`src/rtl/multicycle_ctrl.sv`:
```
// Multi-cycle RV32I control sequencer: walks each instruction through
// FETCH/DECODE/EXEC/MEM/WB, drives datapath enables and memory handshakes.
module multicycle_ctrl #(
    parameter int CNT_W = 32
) (
    input  logic             clk,
    input  logic             rst_n,
    input  logic [6:0]       opcode,
    input  logic             branch_taken,
    input  logic             imem_ready,
    input  logic             dmem_ready,
    output logic             imem_req,
    output logic             ir_we,
    output logic             dmem_req,
    output logic             dmem_we,
    output logic             rf_we,
    output logic [1:0]       wb_sel,
    output logic             alu_src,
    output logic             pc_we,
    output logic [1:0]       pc_sel,
    output logic             illegal,
    output logic [2:0]       state,
    output logic [CNT_W-1:0] retired
);

    localparam logic [2:0] S_IDLE   = 3'd0;
    localparam logic [2:0] S_FETCH  = 3'd1;
    localparam logic [2:0] S_DECODE = 3'd2;
    localparam logic [2:0] S_EXEC   = 3'd3;
    localparam logic [2:0] S_MEM    = 3'd4;
    localparam logic [2:0] S_WB     = 3'd5;
    localparam logic [2:0] S_TRAP   = 3'd6;

    localparam logic [6:0] OP_R    = 7'b0110011;
    localparam logic [6:0] OP_I    = 7'b0010011;
    localparam logic [6:0] OP_LD   = 7'b0000011;
    localparam logic [6:0] OP_ST   = 7'b0100011;
    localparam logic [6:0] OP_BR   = 7'b1100011;
    localparam logic [6:0] OP_JAL  = 7'b1101111;
    localparam logic [6:0] OP_JALR = 7'b1100111;

    // Bit positions within the one-hot class vector
    localparam int C_R    = 0;
    localparam int C_I    = 1;
    localparam int C_LD   = 2;
    localparam int C_ST   = 3;
    localparam int C_BR   = 4;
    localparam int C_JAL  = 5;
    localparam int C_JALR = 6;

    localparam logic [1:0] WB_ALU = 2'b00;
    localparam logic [1:0] WB_MEM = 2'b01;
    localparam logic [1:0] WB_PC4 = 2'b10;

    localparam logic [1:0] PC_P4   = 2'b00;
    localparam logic [1:0] PC_IMM  = 2'b01;
    localparam logic [1:0] PC_JALR = 2'b10;

    logic [2:0]       r_state;
    logic [2:0]       w_next;
    logic [6:0]       r_class;
    logic [6:0]       w_dec_class;
    logic             w_dec_legal;
    logic             r_illegal;
    logic [CNT_W-1:0] r_retired;

    always_comb begin
        w_dec_class = 7'b0;
        case (opcode)
            OP_R:    w_dec_class[C_R]    = 1'b1;
            OP_I:    w_dec_class[C_I]    = 1'b1;
            OP_LD:   w_dec_class[C_LD]   = 1'b1;
            OP_ST:   w_dec_class[C_ST]   = 1'b1;
            OP_BR:   w_dec_class[C_BR]   = 1'b1;
            OP_JAL:  w_dec_class[C_JAL]  = 1'b1;
            OP_JALR: w_dec_class[C_JALR] = 1'b1;
            default: w_dec_class = 7'b0;
        endcase
    end

    assign w_dec_legal = |w_dec_class;

    always_comb begin
        w_next = r_state;
        case (r_state)
            S_IDLE:   w_next = S_FETCH;
            S_FETCH:  w_next = imem_ready ? S_DECODE : S_FETCH;
            S_DECODE: w_next = w_dec_legal ? S_EXEC : S_TRAP;
            S_EXEC: begin
                if (r_class[C_BR])
                    w_next = S_FETCH;
                else if (r_class[C_LD] || r_class[C_ST])
                    w_next = S_MEM;
                else
                    w_next = S_WB;
            end
            S_MEM: begin
                if (dmem_ready)
                    w_next = r_class[C_ST] ? S_FETCH : S_WB;
                else
                    w_next = S_MEM;
            end
            S_WB:     w_next = S_FETCH;
            S_TRAP:   w_next = S_TRAP;
            default:  w_next = S_IDLE;
        endcase
    end

    // Outputs decode from the reset-cleared state, so they drop with rst_n
    always_comb begin
        imem_req = 1'b0;
        ir_we    = 1'b0;
        dmem_req = 1'b0;
        dmem_we  = 1'b0;
        rf_we    = 1'b0;
        wb_sel   = WB_ALU;
        alu_src  = 1'b0;
        pc_we    = 1'b0;
        pc_sel   = PC_P4;
        case (r_state)
            S_FETCH: begin
                imem_req = 1'b1;
                ir_we    = imem_ready;
            end
            S_EXEC: begin
                alu_src = !(r_class[C_R] || r_class[C_BR]);
                if (r_class[C_BR]) begin
                    pc_we  = 1'b1;
                    pc_sel = branch_taken ? PC_IMM : PC_P4;
                end
            end
            S_MEM: begin
                dmem_req = 1'b1;
                dmem_we  = r_class[C_ST];
                alu_src  = 1'b1;
                pc_we    = r_class[C_ST] && dmem_ready;
            end
            S_WB: begin
                rf_we = 1'b1;
                pc_we = 1'b1;
                if (r_class[C_LD])
                    wb_sel = WB_MEM;
                else if (r_class[C_JAL] || r_class[C_JALR])
                    wb_sel = WB_PC4;
                if (r_class[C_JAL])
                    pc_sel = PC_IMM;
                else if (r_class[C_JALR])
                    pc_sel = PC_JALR;
            end
            default: ;
        endcase
    end

    always_ff @(posedge clk or negedge rst_n) begin
        if (!rst_n) begin
            r_state   <= S_IDLE;
            r_class   <= 7'b0;
            r_illegal <= 1'b0;
            r_retired <= '0;
        end else begin
            r_state <= w_next;
            if (r_state == S_DECODE) begin
                r_class <= w_dec_class;
                if (!w_dec_legal)
                    r_illegal <= 1'b1;
            end
            if (pc_we)
                r_retired <= r_retired + {{(CNT_W-1){1'b0}}, 1'b1};
        end
    end

    assign state   = r_state;
    assign illegal = r_illegal;
    assign retired = r_retired;

endmodule

```
`config.mk`:
```
export PLATFORM = ihp-sg13g2
export DESIGN_NAME = multicycle_ctrl
export DESIGN_NICKNAME = d
export VERILOG_FILES = /design/src/rtl/multicycle_ctrl.sv
export SDC_FILE = /design/constraint.sdc
export NUM_CORES = 1
export LEC_CHECK = 0
export ABC_AREA = 1
export BUFFER_PORTS_ARGS = -buffer_cell sg13g2_buf_2
export CAP_MARGIN = 20
export CORE_MARGIN = 22
export CORE_UTILIZATION = 49
export CTS_BUF_LIST = sg13g2_buf_4
export DETAILED_ROUTE_END_ITERATION = 10
export GPL_ROUTABILITY_DRIVEN = 1
export PLACE_DENSITY = 0.77
export SLEW_MARGIN = 20
export SYNTH_ARGS = -nofsm -noshare
export SYNTH_HDL_FRONTEND = slang
export SYNTH_SLANG_ARGS = --single-unit
```
`constraint.sdc`:
```
create_clock -name clk -period 1.7 [get_ports clk]
set_input_delay 0.17 -clock clk [delete_from_list [all_inputs] [get_ports clk]]
set_output_delay 0.17 -clock clk [all_outputs]
set_load 0.05 [all_outputs]
```
; ---- Word-level counts from Yosys, hierarchy flattened
; Cells that the tools add are included.
[totals]
reg_bits = 43
inputBits = 12
out_inout_bits = 47
word_cells = 58
[op_classes]
n_addsub = 1
eq_ne = 13
n_mux = 30
n_bitwise = 1
n_reduce_logical = 9
[ops]
columns = cell, n
row1 = "adder 32 x 1 -> 32 bit, second input constant", 1
row2 = "equality test 7 bit, second input constant", 3
row3 = one-hot mux 3 bit (6 select lines), 1
row4 = two-way mux 1 bit, 16
row5 = "equality test 7 x 6 -> 1 bit, second input constant", 2
row6 = two-way mux 2 bit, 6
row7 = two-way mux 3 bit, 4
row8 = "equality test 3 bit, second input constant", 3
row9 = "equality test 7 x 2 -> 1 bit, second input constant", 1
row10 = "equality test 7 x 5 -> 1 bit, second input constant", 1
row11 = OR reduction 7 bit, 1
row12 = "equality test 3 x 2 -> 1 bit, second input constant", 2
row13 = one-hot mux 2 bit (2 select lines), 1
row14 = "equality test 3 x 1 -> 1 bit, second input constant", 1
row15 = zero test 3 bit, 1
row16 = logical OR 1 bit, 3
row17 = one-hot mux 1 bit (3 select lines), 1
row18 = one-hot mux 1 bit (2 select lines), 1
row19 = AND reduction 2 bit, 1
row20 = OR reduction 2 bit, 1
row21 = logical AND 1 bit, 1
row22 = zero test 1 bit, 1
row23 = NOT 1 bit, 1

; ---- Depth between registers and ports, before layout
; Gate-level depths: netlist of run 1.
[logic_depth]
word_depth = 5
depth_mapped = 13
ltp_nobuf = 13

; ---- Worst setup path after synthesis of run 1
; No wires, ideal clock.
[synth_timing]
kind = reg2reg
start = register r_state[0] (netlist: state[0])
end = register r_retired[27] (netlist: retired[27])
setup_time_ns = 0.130
t_arrival_ns = 1.747
t_required_ns = 1.570
setup_slack_ns = -0.177
stages_incl_launch_ff = 13
path_buffers = 0
synth_period_minus_slack_ns = 1.877
path_cell_list = dfrbpq_1 inv_4 nor2_2 nand3_1 nand2_2 nand3_1 nor3_2 nand3_1 nor3_2 nand3_1 nor3_2 nand2_2 xnor2_1
[synth_via]
elab_chain_cells = 2
word_cells_on_any_way = 4
cone_classes = 3 x eq/ne / 1 x mux
[synth_rtl]
columns = item, line
row1 = start: declaration, 59  ; logic [2:0] r_state;
row2 = start signal: assignment, 161  ; r_state <= w_next;
row3 = equality test 3 bit / equality test 3 x 2 -> 1 bit (equally long branches), 120  ; case (r_state)
row4 = one-hot mux 1 bit (3 select lines) *, 120
row5 = named net pc_we, 19  ; output logic pc_we,
row6 = end signal: assignment, 168  ; r_retired <= r_retired + {{(CNT_W-1){1'b0}}, 1'b1};
row7 = end: declaration, 65  ; logic [CNT_W-1:0] r_retired;
; Mark *: on every way through the listed nets, which the timed path passes. The rest lies on a longest branch.
; A chain may end at the register's enable or synchronous reset.

; ---- Final worst setup path of run 1
[layout_timing]
start = register r_state[0] (netlist: state[0])
end = register r_retired[27] (netlist: retired[27])
[layout_via]
elab_chain_cells = 2
word_cells_on_any_way = 4
cone_classes = 3 x eq/ne / 1 x mux
[layout_rtl]
columns = item, line
row1 = equality test 3 bit / equality test 3 x 2 -> 1 bit (equally long branches), 120
row2 = one-hot mux 1 bit (3 select lines) *, 120
; Mark *: on every way between the ends. The rest lies on a longest branch, timed or not.

==> results.md, run 1 <==
- Status: finished clean
- Synth top area cells: dfrbpq_1 (56%), inv_1 (5.2%), nand2_1 (4.7%)
- Worst-path clk slew: approximately 50 ps
- Final period utilization: 96.1%
- Syn nets: 233
- Via count: approximately 1.7k
- Final wirelength: 6.98 mm
- Worst Max-Slew Pin Slew: 344 ps
- Slowest stage delay, CP: ~210 ps
- N_taps: 0
- Final hold vios: 0
- Worst Path Required: between 1500 and 2000 ps
- Port bufs: 58
- Synth Instances: 221
- CP Capture Type: register
- Synth top cells by count: dfrbpq_1 (42), inv_1 (35), nand2_1 (24), nand3_1 (19), nor2_1 (16)
- Achievable Freq: a little over 0.6 GHz
- Initial Util: 51.2%
- Post-synth top flop: dfrbpq_1
- Detailed Place HPWL: about 5.7 mm
- Post-synthesis register bit count: 42
- Clk root buf: buf_4
- Max Slew Vio Count: 0
- Global route hottest layer: Metal2
- Setup violators final: 0
- Antenna violations before repair: 0
- CTS tree: done
- P_leak: 0.187 µW
- Ys Warns: 1
- Routability congestion estimate: around 0.53
- Slowest-stage cell, CP: dfrbpq_2
- All-layer global routing usage: 5.64%
- Routed vias/inst: 5.29
- Die footprint: 17100 µm²
- Hold WS: 119 ps
- Metal3 Use GR: between 8 and 9%
- Most used cell, CP: nand3_1
- Crit path DAT: 1750 ps
- I/O pins: just under 60
- CTS Buf Count: 9
- Die Y: 131 µm
- # rows: 22
- GR Util Metal4: 0%
- Worst Hold Class: primary input to register
- Worst clock skew: 10.5 ps
- Final ANT Viol Nets: 0
- Most frequent cell after synthesis: dfrbpq_1
- Mean Syn Cell Area: ~17 µm²
- Max Cap Viol: 0
- Seq/Total Area, Yosys: 55.9%
- Final non-filler cell total: 321
- Core ar.: 7190 µm²
- Cell area after synthesis: 3680 µm²
- Largest area contributor in the netlist: dfrbpq_1
- CTS Sinks: 42
- Crit Path Class: register to register
- Pins over their fanout limit: 0
- Layout cell share with drive strength beyond 1: 25.9%
- Crit-path max FO: 6
- Number of global-route vias before repair: approximately 1.8k
- DRC: 0
- Worst skew pair latency: between 200 and 250 ps
- Iter 0 DRT Violations: 50
- Min cycle time layout: 1630 ps
- CTS H-tree lvls: 3
- Pwr Total: 2740 µW
- Top-area cell type share of the netlist area: a little under three fifths
- Critical path, cell by cell: inv_4 -> nor2_2 -> nand3_1 -> nand2_2 -> nand3_1 -> nor3_2 -> nand3_1 -> nor3_2 -> nand3_1 -> nor3_2 -> nand2_2 -> xnor2_1
- Critical path launch point type: register
- Ant. Diodes: 0
- Die X: 131 µm
- RSZ-0062 raised after global routing: yes
- Fillers: 389
- Layout area overhead: 23.8%
- Clock Path Buffers: 2
- First-pass DRT Iterations: 4
- Relative slew slack: 86.3%
- Largest net degree at the start of global routing: 9
- First-pass GRT wire length: 10.8 mm
- Yosys cell types: 23
- Gr ovfl total: 0
- CTS Hold Buffers Added: 0
- Metal2 Usage GRT: between 10% and 20%
- Placed cell count: 297
- VDD IR-drop max: 7.65 mV
- WL/cell: about 22 µm
- Pwr/cell area: 600 nW/µm²
- Nets: between 300 and 400
## cell type report
class                      instances  area [µm²]  share of cell area (%)
clock buffer                       9         131                    2.87
sequential                        42        2060                    45.3
multi-input combinational        141        1390                    30.6
timing repair buffer              86         729                    16.0
inverter                          36         201                    4.42
clock inverter                     7        38.1                   0.836
## flip-flops by register name, indices dropped and copies added (netlist names)
name	count
state	3
r_class	6
retired	32
illegal	1
## placed cells by master (no fill, tap or decap), types with 5 or more instances in the layout
cell type / count
xnor2_1: 12
xor2_1: 8
buf_4: 9
o21ai_1: 9
dfrbpq_1: 39
nand2_1: 24
buf_1: 28
nand4_1: 7
a21oi_1: 13
nor2_1: 15
nor3_2: 5
nor2_2: 5
nor3_1: 8
inv_1: 42
buf_2: 58
nor2b_1: 6
nand3_1: 19
## report_power, final
part	switching, µW	total [µW]	internal, µW
clock network	228	435	207
logic	485	708	223
registers	81.0	1590	1510
total	793	2740	1940
## worst paths after layout
kind                        startpoint           to  slack [ps]  cells past startpoint
setup / recovery              state[0]  retired[27]          70                     12
hold / removal               opcode[3]   r_class[5]         120                      3
setup reg to reg              state[0]  retired[27]          70                     12
hold reg to reg            retired[31]  retired[31]         290                      1
max in group asynchronous        rst_n  retired[17]        1060                      3
min in group asynchronous        rst_n   r_class[0]         130                      1
## per-layer routing
layer	routed length, µm	share of wire (%)
Metal2	3900	56
Metal3	3050	44
Metal4	34	0.49
Metal5	0	0
## kinds of logic (layout without fill, tap and decap cells)
| kind of cell | after synthesis | in the layout | synth area share, % |
|---|---|---|---|
| flip-flops | 42 | 42 | 55.9 |
| AND/OR/NAND/NOR | 97 | 97 | 23.8 |
| XOR/XNOR | 20 | 20 | 7.89 |
| AO/OA/AOI/OAI | 24 | 24 | 6.06 |
| buffers and inverters | 38 | 138 | 6.31 |
## per-stage QoR
stage	utilization, %	cell area, µm²	TNS [ps]	setup WS [ps]
final	63.4	4560	0	65.9
after global routing	63.4	4560	-235	-74.9
after CTS	62.6	4490	0	117
after detailed placement	60.2	4330	0	131
after global placement	60.2	4330	0	146
after floorplan	-	3690	-270	-71.3
## timing repair
action | 4_1_cts | 5_1_grt
setup endpoints to repair | 0 | 4
resized for setup | 0 | 1
setup buffers | 0 | 8
## critical path: cells and delay by family, from the launching register on
family / cells / cell delay, ps
buf+inv: 1 / 40
xor+xnor: 1 / 100
simple gates: 10 / 1190
flops: 1 / 210
Note: power is estimated with default switching activity, not from simulation.
==> inputs of run 2 (changes only) <==
- BUFFER_PORTS_ARGS: -buffer_cell sg13g2_buf_2 -> -buffer_cell sg13g2_buf_4
- clock period: 1.7 -> 1.3 ns (I/O delays scaled with it)
==> run 2 against run 1 <==
The flow now finishes with violations (setup timing). Die area did not move. Clock power increased by 29%. Sequential power is 28% higher. Sequential share of layout area shrank 5.1 points. Design area increased by 13%. Register-to-register slack got worse by 300 ps. Wire length rose by 9.0%. Non-clock buffer count up 29. Utilization grew 8.1 points. Largest cell class unchanged. Largest power group unchanged.
==> results.md, run 2 (synthesized netlist as in run 1, its figures left out) <==
- Final wirelength: 7.61 mm
- Metal3 wire length: 3.11 mm
- Layout cell share with drive strength beyond 1: 27.5%
- Worst Max-Slew Pin Slew: 254 ps
- CTS Hold Buffers Added: 0
- Worst Hold Class: primary input to register
- Hold Path Origin: opcode[3]
- VDD IR-drop max: 6.98 mV
- CTS tree: done
- Routed vias/inst: 5.24
- Pins over their fanout limit: 0
- R2R Setup Slk: -240 ps
- DRC: 0
- First-pass DRT Iterations: 4
- Critical path launch point type: register
- Max Cap Viol: 0
- Worst skew pair latency: about 230 ps
- CTS Buf Count: 9
- Die footprint: 17100 µm²
- Combinational share of power: a little under a third
- Setup violators final: 9
- Clk root buf: buf_4
- Commonest non-fill, non-tap cell in the layout: buf_4
- N_taps: 0
- Max Slew Vio Count: 0
- Setup slack after layout: -235 ps
- Int Pwr: 2680 µW
- Min cycle time layout: about 1500 ps
- Port bufs: 58
- Crit Path Class: register to register
- CTS H-tree lvls: 3
- # rows: 22
- Worst Path Required: 1410 ps
- Final ANT Viol Nets: 0
- WL/cell: 21.8 µm
- Failing checks: setup timing
- CTS Sinks: 42
- Die X: 131 µm
- Crit-path max FO: 3
- Largest net degree at the start of global routing: 9
- Initial Util: 51.2%
- Gr ovfl total: 0
- R2r startpoint: state[0]
- Relative slew slack: 89.9%
- I/O pins: 59
- Placed cell areas: 4850 µm²
- First-pass GRT wire length: between 10 and 15 mm
- All-layer global routing usage: 6.42%
- Worst-path clk slew: 50 ps
- Worst clock skew: 5.23 ps
- Clock Path Buffers: 2
- CP Capture Type: register
- Pwr/cell area: approximately 730 nW/µm²
- Clk pwr share: between 10% and 20%
- Core ar.: 7190 µm²
- Number of global-route vias before repair: 1920
- Nets: roughly 360
- Max reg flops: 32
- Ant. Diodes: 0
- P_leak: 0.159 µW
- TNS Setup: -1430 ps
- Final period utilization: 118%
- Iter 0 DRT Violations: between 50 and 60
- Register area: 2060 µm²
- Sequential share of power: 54.2%
- Crit path DAT: 1650 ps
- Area of the multi-input gates: 1440 µm²
- Commonest non-fill, non-tap cells in the layout: buf_4 (66), buf_1 (54), inv_1 (39), dfrbpq_1 (39), nand2_1 (20)
- Via count: 1830
- Die Y: 131 µm
- Post-route cell area: between 5000 and 6000 µm²
- Metal4 wire len: roughly 100 µm
- Worst Setup SP: state[0]
- Final hold vios: 0
- Detailed Place HPWL: 6.04 mm
- Fillers: 350
- RSZ-0062 raised after global routing: yes
- Status: finished, violations left
- Routability congestion estimate: 0.515
- Achievable Freq: roughly 0.65 GHz
- Layout area overhead: 39.6%
- Top sig layer: Metal4
- Switching fraction of total power: 28.6%
- Hold WS: a little over 70 ps
- Switch Pwr: between 1000 and 1500 µW
- Antenna violations before repair: 0
- Metal2 WL: about 4.4 mm
==> run 2: cell count changes in the layout (fill, tap and decap cells not counted), sizes merged <==
cell	before	now
buf	95	124
inv	43	42
==> run 2: critical path, stage by stage (launching register included) <==
cell and delay, ps:
dfrbpq_2 200, inv_4 30, nor2_2 50, nand3_1 90, nand2_2 60, nand4_1 130, nor3_2 120, nand4_1 190
nor2_2 110, nand3_1 140, nor3_2 140, nand3_1 110, nand2_1 50
==> run 2: final cells by class <==
type,instances,share of cell area (%)
Clock buffer,9,2.54
Timing Repair Buffer,115,24.7
Clock inverter,6,0.636
Sequential cell,42,40.2
Multi-Input combinational cell,141,27.9
Inverter,36,3.99
==> run 2: timing repair <==
action	CTS	global route
cloned	0	0
setup endpoints to repair	8	22
setup buffers	18	8
pin swaps	2	3
resized for setup	4	11
==> run 2: path summary, 6_finish.rpt <==
check / to / cells after the start
max: retired[29] / 12
min: r_class[5] / 3
max reg2reg: retired[29] / 12
min reg2reg: retired[31] / 1
max in group asynchronous: retired[1] / 3
min in group asynchronous: retired[9] / 1
==> run 2: through the flow <==
stage	power, µW	std cells	util, %	setup slack (ps)
floorplan	2730	221	-	-471
CTS	3760	355	71.5	-181
global route	3920	349	71.5	-370
finish	3750	349	71.5	-235
global placement	3160	325	67.5	-147
detailed placement	3190	325	67.5	-199
==> run 2: power by group through the flow <==
stage | registers [µW] | clock network, µW | logic, µW
after floorplan | 2300 | 0 | 433
after global placement | 2050 | 0 | 1110
after detailed placement | 2060 | 0 | 1130
after CTS | 2040 | 572 | 1150
after global routing | 2050 | 627 | 1250
final | 2030 | 559 | 1160
==> run 2: routing by layer <==
layer / vias to the layer above / track usage [%]
Metal1: 1011 / -
Metal2: 798 / 17.1
Metal3: 21 / 9.54
Metal4: 0 / 0
Metal5: - / 0
==> inputs of run 3 (changes only) <==
--- a/config.mk
+++ b/config.mk
@@ -11,7 +11,7 @@
 export CORE_MARGIN = 22
-export CORE_UTILIZATION = 49
-export CTS_BUF_LIST = sg13g2_buf_4
+export CORE_UTILIZATION = 48
+export CTS_BUF_LIST = sg13g2_buf_16
 export DETAILED_ROUTE_END_ITERATION = 10
 export GPL_ROUTABILITY_DRIVEN = 1
-export PLACE_DENSITY = 0.77
+export PLACE_DENSITY = 0.76
 export SLEW_MARGIN = 20
==> constraint.sdc (replaced) <==
create_clock -name clk -period 1.3 [get_ports clk]
set_input_delay 0.065 -clock clk [delete_from_list [all_inputs] [get_ports clk]]
set_output_delay 0.065 -clock clk [all_outputs]
set_load 0.005 [all_outputs]
==> run 3 against run 2 <==
The run still ends with setup timing unresolved. Critical endpoint is now retired[28]. Utilization is 5.2 points higher. Critical path depth stayed put. Total power is 15% higher. Via count is 9.9% higher. Critical path type unchanged. Design area is 8.4% higher. Global-route usage is 0.57 points higher.
==> results.md, run 3 (synthesized netlist as in run 1, its figures left out) <==
- Crit-path max FO: 4
- Combinational share of power: 19.7%
- Clock Path Buffers: 2
- Die X: about 130 µm
- Clk pwr share: between 30% and 40%
- Routed vias/inst: approximately 5.4
- # rows: 22
- R2r startpoint: state[0]
- R2R Setup Slk: -330 ps
- Commonest non-fill, non-tap cell in the layout: buf_1
- Antenna violations before repair: 0
- Final ANT Viol Nets: 0
- Worst skew pair latency: 160 ps
- RSZ-0062 raised after global routing: yes
- Max reg flops: 32
- Detailed Place HPWL: 6.18 mm
- Sequential share of power: between 40 and 50%
- Die Y: 132 µm
- Relative slew slack: 92.4%
- Worst R2R End: retired[28]
- Crit path capture: retired[28]
- Core ar.: 7260 µm²
- Switching fraction of total power: about a fifth
- Setup violators final: 10
- Switch Pwr: 879 µW
- Max Slew Vio Count: 0
- Placed cell areas: 4880 µm²
- Worst-path clk slew: 20 ps
- CTS tree: done
- Layout cell share with drive strength beyond 1: around 28%
- Status: finished, violations left
- Worst Hold Class: primary input to register
- Ant. Diodes: 0
- Final wirelength: 8.42 mm
- Routability congestion estimate: around 0.52
- WL/cell: 22.8 µm
- CTS Buf Count: 9
- CP Capture Type: register
- Post-route cell area: roughly 5600 µm²
- P_leak: 0.155 µW
- Setup slack after layout: -331 ps
- Worst Path Required: 1340 ps
- Worst Max-Slew Pin Slew: 190 ps
- Failing checks: setup timing
- I/O pins: 59
- First-pass GRT wire length: 13.4 mm
- DRC: 0
- CTS H-tree lvls: 3
- Via count: 2011
- Port bufs: 58
- TNS Setup: -2220 ps
- All-layer global routing usage: 6.99%
- Final period utilization: 125%
- Commonest non-fill, non-tap cells in the layout: buf_1 (68), buf_4 (58), dfrbpq_1 (40), inv_1 (38), nand2_1 (21)
- VDD IR-drop max: between 4 and 5 mV
- Crit path DAT: 1670 ps
- Pwr Total: around 4300 µW
- Number of global-route vias before repair: 2126
- Min cycle time layout: around 1600 ps
- Final hold vios: 0
- Pwr/cell area: approximately 780 nW/µm²
- Iter 0 DRT Violations: 102
- Die footprint: 17300 µm²
- Initial Util: 50.6%
- Crit Path Class: register to register
- Hold Path Origin: opcode[4]
- Worst clock skew: 1.29 ps
- Gr ovfl total: 0
- Pins over their fanout limit: 0
- First-pass DRT Iterations: 4
- Int Pwr: 3450 µW
- CTS Sinks: 42
- Clk root buf: buf_16
- Worst Setup SP: state[0]
- Layout area overhead: 51.4%
- Critical path launch point type: register
- Worst Reg2Reg Path Length in Cells: 12
- Nets: about 380
- Achievable Freq: 0.613 GHz
- Max Cap Viol: 0
- N_taps: 0
- Largest net degree at the start of global routing: 9
run 3: cell count changes in the layout (fill, tap and decap cells not counted), moves of 2 or more:
cell,before,now
nor2_2,6,4
buf_1,54,68
buf_2,3,9
buf_16,0,9
buf_4,66,58
nor2_1,14,16
run 3: what timing repair did:
item                                    CTS  global route
endpoints found under the setup margin    9            25
gates resized for setup                  15             6
pin swaps                                 4            10
setup buffers                            51            13
hold buffers                              0             0
run 3: final cells by class:
class	instances	area [µm²]
clock inverter	6	32.7
timing repair buffer	135	1420
fill	302	1690
inverter	36	210
sequential	42	2060
clock buffer	9	408
multi-input combinational	141	1440
run 3: stage by stage:
| stage | hold slack (ps) | cells | utilization [%] | setup WS (ps) |
|---|---|---|---|---|
| detailed placement | 254 | 329 | 67.2 | -218 |
| finish | 87.1 | 369 | 76.7 | -331 |
| CTS | 79.2 | 377 | 77.2 | -174 |
| global placement | 245 | 329 | 67.2 | -106 |
| floorplan | 162 | 221 | - | -265 |
| global route | 84.2 | 369 | 76.7 | -414 |
run 3: metal layers:
| layer | part of all wire, % | vias to the layer above | routed length (µm) | GRT usage, % |
|---|---|---|---|---|
| Metal5 | 0 | - | 0 | 0 |
| Metal1 | - | 1042 | - | - |
| Metal2 | 56 | 896 | 4700 | 19.3 |
| Metal3 | 39 | 73 | 3300 | 9.83 |
| Metal4 | 5.0 | 0 | 417 | 0 |
run 3: worst min-delay path by stage:
stage	to	slack, ps	cells after the start
after floorplan	illegal	160	0
after global placement	r_class[5]	240	3
after detailed placement	r_class[0]	250	3
after CTS	r_class[0]	80	3
after global routing	r_class[5]	80	3
final	r_class[0]	90	3
run 3: critical path: stages (launching register included):
cell and delay (ps):
dfrbpq_2 190, inv_4 30, nor2_2 50, nand3_1 90, nand2_2 60, nand3_1 140, nor3_2 150, nand3_1 150
nor3_2 130, nand3_1 140, nor3_2 160, nand3_1 130, a21oi_1 90
run 3: power by group through the flow:
stage	logic, µW	registers (µW)	clock network, µW
5_1_grt	943	2060	1500
3_5_place_dp	792	2050	0
6_report	852	2040	1430
2_1_floorplan	307	2090	0
3_3_place_gp	778	2050	0
4_1_cts	849	2040	1450
